<file path="src/rtl/des_req_scheduler.sv">
// des_req_scheduler: round-robin front end that shares one pipelined DES core
// among NUM_REQ requesters. Each issued block carries a {valid,id} token down a
// pipe that moves in lockstep with the core, so the result can be tagged with
// its requester on the response port. When the consumer backpressures a valid
// result, des_en drops and the core and token pipe freeze together, so no
// result is ever lost.
//
// Optional build macro DES_SCHED_PERF_EN adds the perf_clr input and the
// saturating perf_issued / perf_stall counters.
module des_req_scheduler #(
    parameter int NUM_REQ = 4,
    parameter int ID_W    = 2,
    parameter int LATENCY = 18
) (
    input  logic                  clk,
    input  logic                  reset_n,
    input  logic [NUM_REQ-1:0]    req_valid,
    output logic [NUM_REQ-1:0]    req_ready,
    input  logic [NUM_REQ*64-1:0] req_plaintext,
    input  logic [NUM_REQ*64-1:0] req_key,
    input  logic                  halt,
    output logic [63:0]           des_plaintext,
    output logic [63:0]           des_key,
    output logic                  des_en,
    input  logic [63:0]           des_cyphertext,
    output logic                  rsp_valid,
    input  logic                  rsp_ready,
    output logic [63:0]           rsp_data,
    output logic [ID_W-1:0]       rsp_id,
    output logic                  idle
`ifdef DES_SCHED_PERF_EN
    ,
    input  logic                  perf_clr,
    output logic [31:0]           perf_issued,
    output logic [31:0]           perf_stall
`endif
);

    localparam int OCC_W = $clog2(LATENCY + 1);

    // Token pipe: entry 0 is the block sampled by the core on the last enabled
    // edge, entry LATENCY-1 lines up with des_cyphertext.
    logic [LATENCY-1:0] tok_valid;
    logic [ID_W-1:0]    tok_id [LATENCY];

    logic [ID_W-1:0]    rr_ptr;
    logic [OCC_W-1:0]   occupancy;
    logic               grant_any;
    logic [ID_W-1:0]    grant_id;
    logic               issue;
    logic               pop;

    // Response side is a direct view of the pipe tail and the core output.
    always_comb begin
        rsp_valid = tok_valid[LATENCY-1];
        rsp_id    = tok_id[LATENCY-1];
        rsp_data  = des_cyphertext;
        des_en    = !(tok_valid[LATENCY-1] && !rsp_ready);
        pop       = rsp_valid && rsp_ready;
        idle      = (occupancy == '0);
    end

    // Round-robin search: first asserted request at or after rr_ptr, wrapping.
    always_comb begin
        int idx;
        // NOTE: every variable gets a default before any conditional path, so
        // this block stays purely combinational instead of inferring latches.
        idx       = 0;
        grant_any = 1'b0;
        grant_id  = '0;
        if (des_en && !halt) begin
            for (int k = 0; k < NUM_REQ; k++) begin
                idx = int'(rr_ptr) + k;
                if (idx >= NUM_REQ) idx = idx - NUM_REQ;
                for (int i = 0; i < NUM_REQ; i++) begin
                    if (!grant_any && i == idx && req_valid[i]) begin
                        grant_any = 1'b1;
                        grant_id  = ID_W'(i);
                    end
                end
            end
        end
    end

    // Drive the winner's handshake and operands to the core; bubbles carry zeros.
    always_comb begin
        req_ready     = '0;
        des_plaintext = '0;
        des_key       = '0;
        for (int i = 0; i < NUM_REQ; i++) begin
            if (grant_any && grant_id == ID_W'(i)) begin
                req_ready[i]  = 1'b1;
                des_plaintext = req_plaintext[i*64 +: 64];
                des_key       = req_key[i*64 +: 64];
            end
        end
        issue = grant_any;
    end

    // Token pipe shifts only on enabled edges so it tracks the frozen core.
    always_ff @(posedge clk or negedge reset_n) begin
        if (!reset_n) begin
            // NOTE: sequential state is only ever updated with non-blocking
            // assignments so every register samples pre-edge values.
            tok_valid <= '0;
            // NOTE: tok_id is gated by tok_valid and would not strictly need a
            // reset; clearing it keeps rsp_id deterministic after reset.
            for (int i = 0; i < LATENCY; i++) tok_id[i] <= '0;
        end else if (des_en) begin
            tok_valid <= {tok_valid[LATENCY-2:0], issue};
            tok_id[0] <= grant_id;
            for (int i = 1; i < LATENCY; i++) tok_id[i] <= tok_id[i-1];
        end
    end

    // Pointer moves past the winner only when a handshake actually completes.
    always_ff @(posedge clk or negedge reset_n) begin
        if (!reset_n) begin
            rr_ptr <= '0;
        end else if (issue) begin
            rr_ptr <= (int'(grant_id) == NUM_REQ - 1) ? '0 : grant_id + ID_W'(1);
        end
    end

    // In-flight block count: +1 per issue, -1 per popped response.
    always_ff @(posedge clk or negedge reset_n) begin
        if (!reset_n) begin
            occupancy <= '0;
        end else begin
            case ({issue, pop})
                2'b10:   occupancy <= occupancy + OCC_W'(1);
                2'b01:   occupancy <= occupancy - OCC_W'(1);
                default: occupancy <= occupancy;
            endcase
        end
    end

`ifdef DES_SCHED_PERF_EN
    // Saturating event counters for accepted blocks and stalled cycles.
    always_ff @(posedge clk or negedge reset_n) begin
        if (!reset_n) begin
            perf_issued <= '0;
            perf_stall  <= '0;
        end else if (perf_clr) begin
            perf_issued <= '0;
            perf_stall  <= '0;
        end else begin
            if (issue && perf_issued != '1) perf_issued <= perf_issued + 32'd1;
            if (!des_en && perf_stall != '1) perf_stall <= perf_stall + 32'd1;
        end
    end
`endif

endmodule

</file>
<file path="config.mk">
export PLATFORM = asap7
export DESIGN_NAME = des_req_scheduler
export DESIGN_NICKNAME = d
export VERILOG_FILES = /design/src/rtl/des_req_scheduler.sv
export SDC_FILE = /design/constraint.sdc
export NUM_CORES = 1
export LEC_CHECK = 0
export BUFFER_PORTS_ARGS = -buffer_cell BUFx4_ASAP7_75t_R
export CAP_MARGIN = 0
export CORE_AREA = 0.8 0.8 26.2 26.4
export CORNER = BC
export DETAILED_ROUTE_END_ITERATION = 6
export DIE_AREA = 0 0 27 27.2
export SKIP_LAST_GASP = 1
export SYNTH_ARGS = -nofsm -noshare
export SYNTH_HDL_FRONTEND = slang
export SYNTH_SLANG_ARGS = --single-unit
</file>
<file path="constraint.sdc">
# times in ps, capacitances in fF
create_clock -name clk -period 374 [get_ports clk]
set_input_delay 93.5 -clock clk [delete_from_list [all_inputs] [get_ports clk]]
set_output_delay 93.5 -clock clk [all_outputs]
set_load 10 [all_outputs]
</file>
<file path="asap7_excerpts/config.mk">
# Excerpt of asap7/config.mk
# A value set with ?= is a default, which the design's own settings replace.
export DONT_USE_CELLS          = *x1p*_ASAP7* *xp*_ASAP7*
export DONT_USE_CELLS          += SDF* ICG*
export IO_PLACER_H             ?= M4
export IO_PLACER_V             ?= M5
export PLACE_DENSITY ?= 0.60
export MIN_ROUTING_LAYER       ?= M2
export MIN_CLK_ROUTING_LAYER   ?= M4
export MAX_ROUTING_LAYER       ?= M7
</file>
<file path="asap7_excerpts/tech.lef">
# Excerpt of asap7/lef/asap7_tech_1x_201209.lef
LAYER M1
  TYPE ROUTING ;
  DIRECTION VERTICAL ;
  PITCH 0.036 ;
  WIDTH 0.018 ;
END M1
LAYER M2
  TYPE ROUTING ;
  DIRECTION HORIZONTAL ;
  WIDTH 0.018 ;
  PITCH 0.045 0.036 ;
END M2
LAYER M3
  TYPE ROUTING ;
  DIRECTION VERTICAL ;
  PITCH 0.036 ;
  WIDTH 0.018 ;
END M3
LAYER M4
  TYPE ROUTING ;
  DIRECTION HORIZONTAL ;
  PITCH 0.048 ;
  WIDTH 0.024 ;
END M4
LAYER M5
  TYPE ROUTING ;
  DIRECTION VERTICAL ;
  PITCH 0.048 ;
  WIDTH 0.024 ;
END M5
LAYER M6
  TYPE ROUTING ;
  DIRECTION HORIZONTAL ;
  PITCH 0.064 ;
  WIDTH 0.032 ;
END M6
LAYER M7
  TYPE ROUTING ;
  DIRECTION VERTICAL ;
  PITCH 0.064 ;
  WIDTH 0.032 ;
  TYPE ROUTING ;
  DIRECTION VERTICAL ;
END M7
# Excerpt of asap7/lef/asap7sc7p5t_28_R_1x_220121a.lef
SITE asap7sc7p5t
  CLASS CORE ;
  SIZE 0.054 BY 0.270 ;
END asap7sc7p5t
</file>
<file path="asap7_excerpts/setRC.tcl">
# Excerpt of asap7/setRC.tcl
# kohm/um and fF/um, for estimates until the routed wires are extracted.
set_layer_rc -layer M2 -resistance 4.62311E-02 -capacitance 1.84542E-01
set_layer_rc -layer M3 -resistance 3.63251E-02 -capacitance 1.53955E-01
set_layer_rc -layer M4 -resistance 2.03083E-02 -capacitance 1.89434E-01
set_layer_rc -layer M5 -resistance 1.93005E-02 -capacitance 1.71593E-01
set_layer_rc -layer M6 -resistance 1.18619E-02 -capacitance 1.76146E-01
set_layer_rc -layer M7 -resistance 1.25311E-02 -capacitance 1.47030E-01
set_wire_rc -signal -resistance 3.23151E-02 -capacitance 1.73323E-01
set_wire_rc -clock -resistance 5.13971E-02 -capacitance 1.44549E-01
</file>
<file path="asap7_excerpts/cells.lib">
/* Parts of the Liberty data used for synthesis and timing (excerpt, values as in the source).
   Cells: for some kinds of gate, the type with the most total area after synthesis of run 1. It
   also covers part of the worst setup path after layout of run 1. Delay tables are given for some
   arcs of that path, cut to the rows and columns near its slews and loads. Where several tables fit
   an arc's edges, the slowest sets its delay; tables that set no delay on this path are left out.
   All files have the units and conditions of the first. Other cells, attributes and tables are
   omitted. */
/* asap7/lib/NLDM/asap7sc7p5t_AO_RVT_FF_nldm_211120.lib.gz */
library (asap7sc7p5t_AO_RVT_FF_nldm_211120) {
  delay_model : table_lookup;
  capacitive_load_unit (1,ff);
  leakage_power_unit : "1pW";
  time_unit : "1ps";
  voltage_unit : "1V";
  nom_temperature : 0;
  nom_voltage : 0.77;
  operating_conditions (PVT_0P77V_0C) {
    process : 1;
    temperature : 0;
    voltage : 0.77;
  }
  lu_table_template (delay_template_7x7_x1) {
    variable_1 : input_net_transition;
    variable_2 : total_output_net_capacitance;
  }
  cell (AO21x1_ASAP7_75t_R) {
    area : 0.08748;
    leakage_power () {
      value : 82.0151;
    }
    pin (Y) {
      direction : output;
      function : "(A1 * A2) + (B)";
      timing () {
        related_pin : "B";
        timing_sense : positive_unate;
        timing_type : combinational;
        when : "(!A1 * A2)";
        cell_fall (delay_template_7x7_x1) {
          index_1 ("5, 10");
          index_2 ("1.44, 2.88");
          values ( \
            "17.1689, 20.9613", \
            "18.2854, 22.0666" \
          );
        }
      }
    }
    pin (A1) {
      direction : input;
      capacitance : 0.620008;
    }
    pin (A2) {
      direction : input;
      capacitance : 0.634173;
    }
    pin (B) {
      direction : input;
      capacitance : 0.634463;
    }
  }
  cell (AO22x2_ASAP7_75t_R) {
    area : 0.1458;
    pin (Y) {
      direction : output;
      function : "(A1 * A2) + (B1 * B2)";
      timing () {
        related_pin : "A1";
        timing_sense : positive_unate;
        timing_type : combinational;
        when : "(A2 * !B1 * B2)";
        cell_fall (delay_template_7x7_x1) {
          index_1 ("10, 20");
          index_2 ("1.44, 2.88, 5.76");
          values ( \
            "20.4851, 23.0112, 27.1854", \
            "22.8872, 25.4005, 29.5025" \
          );
        }
      }
    }
    pin (A1) {
      direction : input;
      capacitance : 0.572704;
    }
    pin (A2) {
      direction : input;
      capacitance : 0.622443;
    }
    pin (B1) {
      direction : input;
      capacitance : 0.609381;
    }
    pin (B2) {
      direction : input;
      capacitance : 0.648766;
    }
  }
}
/* asap7/lib/NLDM/asap7sc7p5t_INVBUF_RVT_FF_nldm_220122.lib.gz */
library (asap7sc7p5t_INVBUF_RVT_FF_nldm_211120) {
  lu_table_template (delay_template_7x7_x1) {
    variable_1 : input_net_transition;
    variable_2 : total_output_net_capacitance;
  }
  cell (BUFx12f_ASAP7_75t_R) {
    area : 0.26244;
    pin (Y) {
      direction : output;
      function : "A";
      timing () {
        related_pin : "A";
        timing_sense : positive_unate;
        timing_type : combinational;
        cell_rise (delay_template_7x7_x1) {
          index_1 ("5, 10, 20");
          index_2 ("5.76, 11.52");
          values ( \
            "11.7695, 13.6289", \
            "13.2901, 15.1454", \
            "15.7783, 17.655" \
          );
        }
      }
    }
    pin (A) {
      direction : input;
      capacitance : 2.60175;
    }
  }
  cell (BUFx2_ASAP7_75t_R) {
    area : 0.0729;
    leakage_power () {
      value : 86.9786;
    }
    pin (Y) {
      direction : output;
      function : "A";
    }
    pin (A) {
      direction : input;
      capacitance : 0.577042;
    }
  }
  cell (BUFx3_ASAP7_75t_R) {
    area : 0.08748;
    pin (Y) {
      direction : output;
      function : "A";
      timing () {
        related_pin : "A";
        timing_sense : positive_unate;
        timing_type : combinational;
        cell_fall (delay_template_7x7_x1) {
          index_1 ("10, 20, 40");
          index_2 ("1.44, 2.88, 5.76, 11.52");
          values ( \
            "13.7892, 15.4008, 18.1104, 22.91", \
            "16.8735, 18.4813, 21.196, 26.0084", \
            "21.4569, 23.1935, 26.0286, 30.9357" \
          );
        }
      }
    }
    pin (A) {
      direction : input;
      capacitance : 0.693513;
    }
  }
}
/* asap7/lib/NLDM/asap7sc7p5t_SIMPLE_RVT_FF_nldm_211120.lib.gz */
library (asap7sc7p5t_SIMPLE_RVT_FF_nldm_250407) {
  lu_table_template (delay_template_7x7) {
    variable_1 : input_net_transition;
    variable_2 : total_output_net_capacitance;
  }
  cell (AND2x2_ASAP7_75t_R) {
    area : 0.08748;
    cell_leakage_power : 91.3895;
    leakage_power () {
      value : 91.3895;
    }
    pin (Y) {
      direction : output;
      function : "(A * B)";
    }
    pin (A) {
      direction : input;
      capacitance : 0.565527;
    }
    pin (B) {
      direction : input;
      capacitance : 0.577011;
    }
  }
  cell (AND2x4_ASAP7_75t_R) {
    area : 0.1458;
    pin (Y) {
      direction : output;
      function : "(A * B)";
      timing () {
        related_pin : "B";
        timing_sense : positive_unate;
        timing_type : combinational;
        cell_rise (delay_template_7x7) {
          index_1 ("5, 10, 20");
          index_2 ("2.88, 5.76");
          values ( \
            "14.0492, 16.5452", \
            "15.5063, 17.9984", \
            "18.0845, 20.5913" \
          );
        }
        cell_fall (delay_template_7x7) {
          index_1 ("5, 10");
          index_2 ("2.88, 5.76");
          values ( \
            "13.4097, 15.6306", \
            "15.0591, 17.2763" \
          );
        }
      }
    }
    pin (A) {
      direction : input;
      capacitance : 1.12829;
    }
    pin (B) {
      direction : input;
      capacitance : 1.0873;
    }
  }
  cell (XNOR2x2_ASAP7_75t_R) {
    area : 0.16038;
    cell_leakage_power : 154.365;
    leakage_power () {
      value : 154.365;
    }
    pin (Y) {
      direction : output;
      function : "(A * B) + (!A * !B)";
    }
    pin (A) {
      direction : input;
      capacitance : 1.08224;
    }
    pin (B) {
      direction : input;
      capacitance : 1.01434;
    }
  }
}
/* asap7/lib/NLDM/asap7sc7p5t_SEQ_RVT_FF_nldm_220123.lib */
library (asap7sc7p5t_SEQ_RVT_FF_nldm_220123) {
  cell (DFFASRHQNx1_ASAP7_75t_R) {
    area : 0.37908;
    leakage_power () {
      value : 190.671;
    }
    pin (QN) {
      direction : output;
      function : "IQN";
    }
    pin (CLK) {
      direction : input;
      capacitance : 0.503152;
    }
    pin (D) {
      direction : input;
      capacitance : 0.623429;
    }
    pin (RESETN) {
      direction : input;
      capacitance : 0.802909;
    }
    pin (SETN) {
      direction : input;
      capacitance : 1.16446;
    }
    ff (IQN,IQNN) {
      clear : "!SETN";
      clocked_on : "CLK";
      next_state : "!D";
      preset : "!RESETN";
    }
  }
}
</file>
## Use of the excerpt's cells after synthesis of run 1

Instances and area:

| library cell | number | area (sq um) |
|---|---|---|
| AND2x2 | 307 | 26.856 |
| DFFASRHQNx1 | 61 | 23.124 |
| AO21x1 | 263 | 23.007 |
| AO22x2 | 119 | 17.350 |
| BUFx2 | 159 | 11.591 |
| XNOR2x2 | 4 | 0.642 |
| BUFx3 | 4 | 0.350 |
| other types (20) | 109 | 11.562 |
| total | 1026 | 114.482 |

## Worst setup path after layout of run 1, arc by arc

Loads are pin plus wire capacitance. Wire resistance can move a delay away from a plain table lookup.

- Path type: input port to output port
- Input arrival: 93.5 ps

Arcs:

| library cell | arc | transitions | wire delay to the input (ps) | slew at the input (ps) | fanout | output load (fF) | cell delay (ps) | arrival at the output (ps) |
|---|---|---|---|---|---|---|---|---|
| BUFx12f | A->Y | rise->rise | 0.2 | 0.8 | 3 | 2.83 | 9.5 | 103.2 |
| AND2x4 | B->Y | rise->rise | 0.3 | 5.3 | 1 | 0.71 | 12.3 | 115.8 |
| AO21x1 | B->Y | rise->rise | 0.1 | 5.6 | 2 | 1.65 | 13.2 | 129.0 |
| AOI221x1 | A2->Y | rise->fall | 0.1 | 13.3 | 2 | 1.56 | 17.4 | 146.6 |
| BUFx3 | A->Y | fall->fall | 0.1 | 30.7 | 4 | 6.87 | 24.5 | 171.2 |
| BUFx12f | A->Y | fall->fall | 0.5 | 15.8 | 7 | 8.97 | 15.1 | 186.8 |
| BUFx3 | A->Y | fall->fall | 4.4 | 16.8 | 1 | 2.68 | 17.2 | 208.4 |
| BUFx12f | A->Y | fall->fall | 0.2 | 8.2 | 3 | 7.22 | 13.5 | 222.1 |
| BUFx12f | A->Y | fall->fall | 0.9 | 7.9 | 7 | 9.94 | 14.1 | 237.1 |
| AND2x4 | B->Y | fall->fall | 1.1 | 9.7 | 1 | 0.85 | 13.4 | 251.6 |
| AO21x1 | B->Y | fall->fall | 0.1 | 4.6 | 1 | 1.85 | 18.0 | 269.7 |
| AO22x2 | A1->Y | fall->fall | 0.4 | 13.2 | 1 | 1.55 | 21.4 | 291.5 |
| BUFx6f | A->Y | fall->fall | 0.1 | 8.8 | 1 | 10.50 | 16.2 | 307.8 |

- Arrival: 309.0 ps
- Data required time: 280.5 ps
- Path slack: -28.5 ps

==> results of run 1 <==
power by group:
group / internal [mW] / switching [mW]
combinational: 1.29 / 1.08
clock: 0.171 / 0.0928
sequential: 0.409 / 0.0846
total: 1.87 / 1.26
cells by family (layout without fill, tap and decap cells):
logic type | after synthesis | after routing | share of synthesized area, %
other cells | 1 | 61 | 0.0382
fa+ha+maj | 1 | 1 | 0.178
simple gates | 331 | 331 | 25.5
flops | 61 | 61 | 20.2
xor+xnor | 4 | 4 | 0.560
buf+inv | 176 | 792 | 10.9
compound gates | 452 | 452 | 42.6
state kept, by name, summed over array words and instances, names as in the netlist:
| name | flops |
|---|---|
| occupancy | 5 |
| rr_ptr | 2 |
| rsp_id | 2 |
| tok_id | 34 |
| tok_valid | 18 |
synthesized netlist by cell type, drive strengths merged:
library cell / instances
AND2: 307
AND3: 10
AND4: 1
AO21: 263
AO22: 128
AO221: 1
AO32: 1
AOI21: 47
AOI211: 1
AOI221: 1
BUF: 163
DFFASRHQN: 61
FA: 1
INV: 13
NAND2: 7
NAND3: 1
NOR2: 3
OA21: 6
OA211: 1
OAI21: 2
OAI22: 1
OR2: 1
OR4: 1
TIEHI: 1
XNOR2: 4
per-stage QoR:
step	util, %	power [mW]	hold slack (ps)	cells
floorplan	-	1.97	35.6	1086
global placement	28.8	2.41	36.9	1867
detailed placement	28.8	2.42	37.1	1867
CTS	31.6	3.06	36.2	1926
global route	32.2	3.23	36.6	1938
finish	32.2	3.14	35.7	1938
final cells by class:
type / instances / area (um^2)
clock buffer: 13 / 2.39
clock inverter: 2 / 0.160
fill: 2963 / 436
inverter: 13 / 0.612
multi-input combinational: 788 / 82.9
sequential: 61 / 23.1
tap: 236 / 6.88
tie: 61 / 2.67
timing repair buffer: 764 / 88.9
worst register-to-register path, stage by stage, from the launching register on:
cell         delay, ps
DFFASRHQNx1         47
NOR2x1              15
INVx2                8
BUFx6f              21
NAND3x2             38
AND3x1              33
FAx1                27
INVx1               11
AND2x2              16
AO21x1              13
XNOR2x2             21
what timing repair did:
item / in CTS / in global routing
pin swaps: 21 / 13
setup endpoints to repair: 120 / 128
gates resized for setup: 254 / 110
setup buffers: 19 / 10
endpoints found under the hold margin: 0 / 0
gates cloned: 25 / 6
per-layer routing:
layer / wire (um) / vias up / GRT usage, % / share of wire (%)
M1: - / 4787 / - / -
M2: 1790 / 6698 / 17.4 / 30
M3: 2510 / 1107 / 17.2 / 42
M4: 987 / 408 / 6.06 / 17
M5: 592 / 76 / 4.53 / 9.9
M6: 87 / 16 / 1.42 / 1.5
M7: 1 / - / 0 / 0.017
worst paths after layout:
path | start | end | slack (ps) | depth (start not counted)
max | req_valid[0] | des_plaintext[53] | -28 | 13
min | tok_valid[16] | tok_valid[17] | 36 | 1
max reg2reg | tok_valid[17] | occupancy[2] | 110 | 10
min reg2reg | tok_valid[16] | tok_valid[17] | 36 | 1
max in group asynchronous | reset_n | tok_valid[14] | 269 | 1
min in group asynchronous | reset_n | rsp_id[0] | 66 | 1
==> key figures, run 1 <==
Timing
  • Actual slew at the worst max-slew pin: 183 ps
  • Slew Viols, Final: 0
  • Setup TNS: -2349 ps
  • Worst Skew: 2.16 ps
  • Final period util: 108%
  • Final min period: 402 ps
  • Maximum clock frequency: 2.48 GHz
  • Final Hold Vio Count: 0
  • Setup-failing EPs final: 120
  • RSZ-0062 raised after global routing: yes
  • Final worst setup slack: -28.5 ps
  • Slew headroom: 42.7%

Cells and area
  • P&R area growth vs syn: 81.4%
  • Fraction of layout cells with a size suffix above 1: 72.0%
  • Commonest non-fill, non-tap cell in the layout: BUFx4
  • Post-route cell area: 208 um^2
  • NumNets Final: 2283
  • Ant. Diodes: 0
  • Commonest non-fill, non-tap cells in the layout: BUFx4, AO21x1, AND2x2, AO22x2, BUFx6f

CTS
  • CTS tree: built
  • Clock Latency Late Sink: 40 ps
  • Root buf cell: BUFx8
  • Cts hold-fix bufs: 0
  • Clock tree sinks: 61
  • Clock buffer depth: 2
  • CTS Buf Count: 9
  • CTS H-Tree Depth: 3
  • Worst-path clk slew: 10 ps

Synthesis
  • Syn Area/Cell: 0.112 um^2
  • Yosys warns: 1
  • Post-synth top area share: 23.5%
  • Yosys top cell by area: AND2x2
  • Synthesized flop and latch total: 61
  • Post-Syn Instances: 1026
  • Post-synthesis sequential area ratio: 20.2%
  • Top cells by area, synth: AND2x2, DFFASRHQNx1, AO21x1
  • Synth cell types: 27
  • Cell Area, Synth: 114 um^2

Floorplanning
  • Row count: 94
  • Die ar.: 734 um^2
  • Initial Util: 17.8%
  • Die W: 27 um
  • Die Y: 27.2 um
  • Core Footprint: 644 um^2
  • Ports: 785

Run
  • Max-cap violations: 0

Critical path
  • CP Max Fanout: 7
  • Arr. time, crit path: 309 ps
  • Worst Path Required: 281 ps
  • Slowest stage delay, CP: 25 ps
  • Crit Path Class: in2out
  • Critical path buffer and inverter count: 7
  • Critical path's slowest cell: BUFx3
  • Cell repeated most along the worst path: BUFx12f
  • Critical Path Source Type: primary input
  • Worst Setup End Kind: primary output
  • Crit path cell chain: BUFx12f, AND2x4, AO21x1, AOI221x1, BUFx3, BUFx12f, BUFx3, BUFx12f, BUFx12f, AND2x4, AO21x1, AO22x2, BUFx6f
  • Crit-path leading delay family: buffers and inverters

Global route
  • GRT overflow: 0
  • First-pass GRT wire length: 8240 um
  • Largest net degree at the start of global routing: 62
  • Tot GR Track Use: 9.29%
  • Vias in the first global route: 12.6k

Route
  • Post-route ant nets: 0
  • Routed via count: 13.1k
  • Drt pass-1 iters: 3
  • Post-route DRC: 0
  • WL/cell: 3.08 um
  • Initial detailed-routing violation count: 220
  • Vias per inst: 6.76
  • Total routed wirelength: 5970 um

Power
  • P_leak: 153 nW
  • Peak supply drop: 0.00343 V
  • PD cells: 15100 mW/mm^2

Placed design
  • Dpl hpwl: 4790 um
  • Placed instance area: 186 um^2
  • Post-place setup slack: -32.2 ps
  • Routability congestion estimate: 0.619
  • Port bufs: 656

Status
  • Failing checks: negative setup slack
  • Outcome: complete, but fails checks

Worst hold path
  • Hold crit path type: reg2reg
(Power assumes the default switching activity.)
==> run 2, diff against run 1 <==
--- a/config.mk
+++ b/config.mk
@@ -15,3 +15,4 @@
 export SYNTH_ARGS = -nofsm -noshare
 export SYNTH_HDL_FRONTEND = slang
 export SYNTH_SLANG_ARGS = --single-unit
+export TNS_END_PERCENT = 1
==> run 2 against run 1 <==
The flow still finishes with violations (negative setup slack). Count of clock-buffer cells in the layout did not move. Fmax down 4.4%. Largest power group unchanged. Worst hold slack improved by 0.084 ps. Non-clock buffer count shrank 49.
==> key figures, run 2 (synthesized netlist as in run 1, its figures left out) <==
CTS
  • CTS Buf Count: 9
  • Clock Latency Late Sink: 40 ps
  • Clock buffer depth: 2
  • Root buf cell: BUFx8
  • Worst-path clk slew: 10 ps
  • CTS H-Tree Depth: 3
  • Clock tree sinks: 61
  • Cts hold-fix bufs: 0
  • CTS tree: built

Timing
  • Final worst setup slack: -47.1 ps
  • Slew headroom: 48.1%
  • Actual slew at the worst max-slew pin: 166 ps
  • Final period util: 113%
  • Setup-failing EPs final: 128
  • Worst Skew: 2.10 ps
  • Final min period: 421 ps
  • RSZ-0062 raised after global routing: yes
  • Final Hold Vio Count: 0
  • Maximum clock frequency: 2.37 GHz
  • Slew Viols, Final: 0

Critical path
  • Crit Path Class: in2out
  • Worst Path Required: 281 ps
  • R2r worst-path depth: 10
  • Critical Path Source Type: primary input
  • Arr. time, crit path: 328 ps
  • CP Max Fanout: 21
  • Worst Setup End Kind: primary output

Floorplanning
  • Initial Util: 17.8%
  • Row count: 94
  • Die Y: 27.2 um
  • Die W: 27 um
  • Core Footprint: 644 um^2
  • Die ar.: 734 um^2
  • Ports: 785

Status
  • Outcome: complete, but fails checks
  • Failing checks: negative setup slack

Power
  • PD cells: 14300 mW/mm^2
  • Clock power share: 9.7%
  • Net Sw Power: 1.15 mW
  • Sw Ratio: 42.3%
  • P_leak: 129 nW
  • Final Power: 2.71 mW
  • Internal power: 1.56 mW
  • Peak supply drop: 0.00343 V
  • Comb pwr share: 72.0%
  • Reg power frac: 18.3%

Global route
  • First-pass GRT wire length: 7880 um
  • M3 Use GR: 15.9%
  • M4 usage: 5.92%
  • GRT overflow: 0
  • M2 Use GR: 16.7%
  • Vias in the first global route: 12.3k
  • Largest net degree at the start of global routing: 62
  • Tot GR Track Use: 8.82%
  • Most Crowded Layer GR: M2

Route
  • Vias per inst: 6.67
  • Drt pass-1 iters: 5
  • Routed via count: 12.6k
  • Post-route DRC: 0
  • Post-route ant nets: 0
  • Total routed wirelength: 5650 um
  • WL/cell: 2.99 um
  • Initial detailed-routing violation count: 225

Placed design
  • Post-place setup slack: -32.2 ps
  • Dpl hpwl: 4790 um
  • Placed instance area: 186 um^2
  • Port bufs: 656
  • Routability congestion estimate: 0.619

Cells and area
  • NumNets Final: 2234
  • Commonest non-fill, non-tap cell in the layout: BUFx4
  • Reg with most FFs: tok_id
  • Ant. Diodes: 0
  • Fraction of layout cells with a size suffix above 1: 70.8%
  • Post-route cell area: 189 um^2
  • Commonest non-fill, non-tap cells in the layout: BUFx4, AND2x2, AO21x1, AO22x2
  • P&R area growth vs syn: 65.3%
  • Largest regs: tok_id: 34 flops, tok_valid: 18 flops, occupancy: 5 flops
  • Max FFs per register: 34

Worst hold path
  • Hold crit path type: reg2reg
  • Worst Hold Depth: 1

Run
  • Max-cap violations: 0
[run 2: cell types whose count changed in the layout (fill, tap and decap cells not counted), moves of 11 or more]
cell     before  now
BUFx4       560  656
BUFx3        32   21
BUFx12f      38    4
BUFx4f       18    3
BUFx6f      116   29
AND2x4       69    0
AND2x2      238  307
[run 2: final cells by class]
type / instances / area [um^2]
Clock buffer: 13 / 2.39
Inverter: 13 / 0.583
Fill cell: 3006 / 455
Tap cell: 236 / 6.88
Clock inverter: 2 / 0.160
Tie cell: 61 / 2.67
Multi-Input combinational cell: 788 / 78.8
Timing Repair Buffer: 715 / 74.6
Sequential cell: 61 / 23.1
[run 2: critical path, cell delays in order]
cell and delay [ps]:
BUFx4 17, AND2x2 15, AO21x1 14, AOI221x1 18
BUFx3 22, BUFx6f 15, BUFx6f 27, AND2x2 20
AO21x1 16, AO22x2 18, BUFx4 25
[run 2: routing by layer]
layer | share of wire, % | vias up | wire length (um)
M4 | 17 | 407 | 958
M2 | 30 | 6387 | 1710
M3 | 41 | 1025 | 2330
M6 | 1.5 | 16 | 87
M1 | - | 4689 | -
M5 | 10 | 76 | 563
M7 | 0.018 | - | 1
[run 2: power by group through the flow]
stage	combinational [mW]	clock [mW]	sequential, mW
2_1_floorplan	1.48	0	0.491
3_3_place_gp	1.91	0	0.499
3_5_place_dp	1.92	0	0.501
4_1_cts	1.96	0.268	0.496
5_1_grt	2.03	0.275	0.502
6_report	1.95	0.263	0.495
[run 2: path summary, 6_finish.rpt]
| check | startpoint | to | slack, ps |
|---|---|---|---|
| min in group asynchronous | reset_n | rsp_id[0] | 67 |
| max | req_valid[0] | des_key[51] | -47 |
| max reg2reg | tok_valid[17] | occupancy[2] | 109 |
| min | tok_valid[16] | tok_valid[17] | 36 |
| max in group asynchronous | reset_n | tok_valid[14] | 270 |
| min reg2reg | tok_valid[16] | tok_valid[17] | 36 |
[run 2: through the flow]
stage,TNS (ps),hold WS (ps),std cells,utilization (%)
5_1_grt,-5300,36.6,1889,29.4
3_3_place_gp,-2808,36.9,1867,28.8
3_5_place_dp,-2858,37.1,1867,28.8
6_report,-4247,35.8,1889,29.4
4_1_cts,-3238,36.2,1887,29.3
2_1_floorplan,0,35.6,1086,-
[run 2: what timing repair did]
action	CTS	global route
setup buffers	3	0
gates resized for setup	6	2
setup endpoints to repair	120	128
cloned	2	2
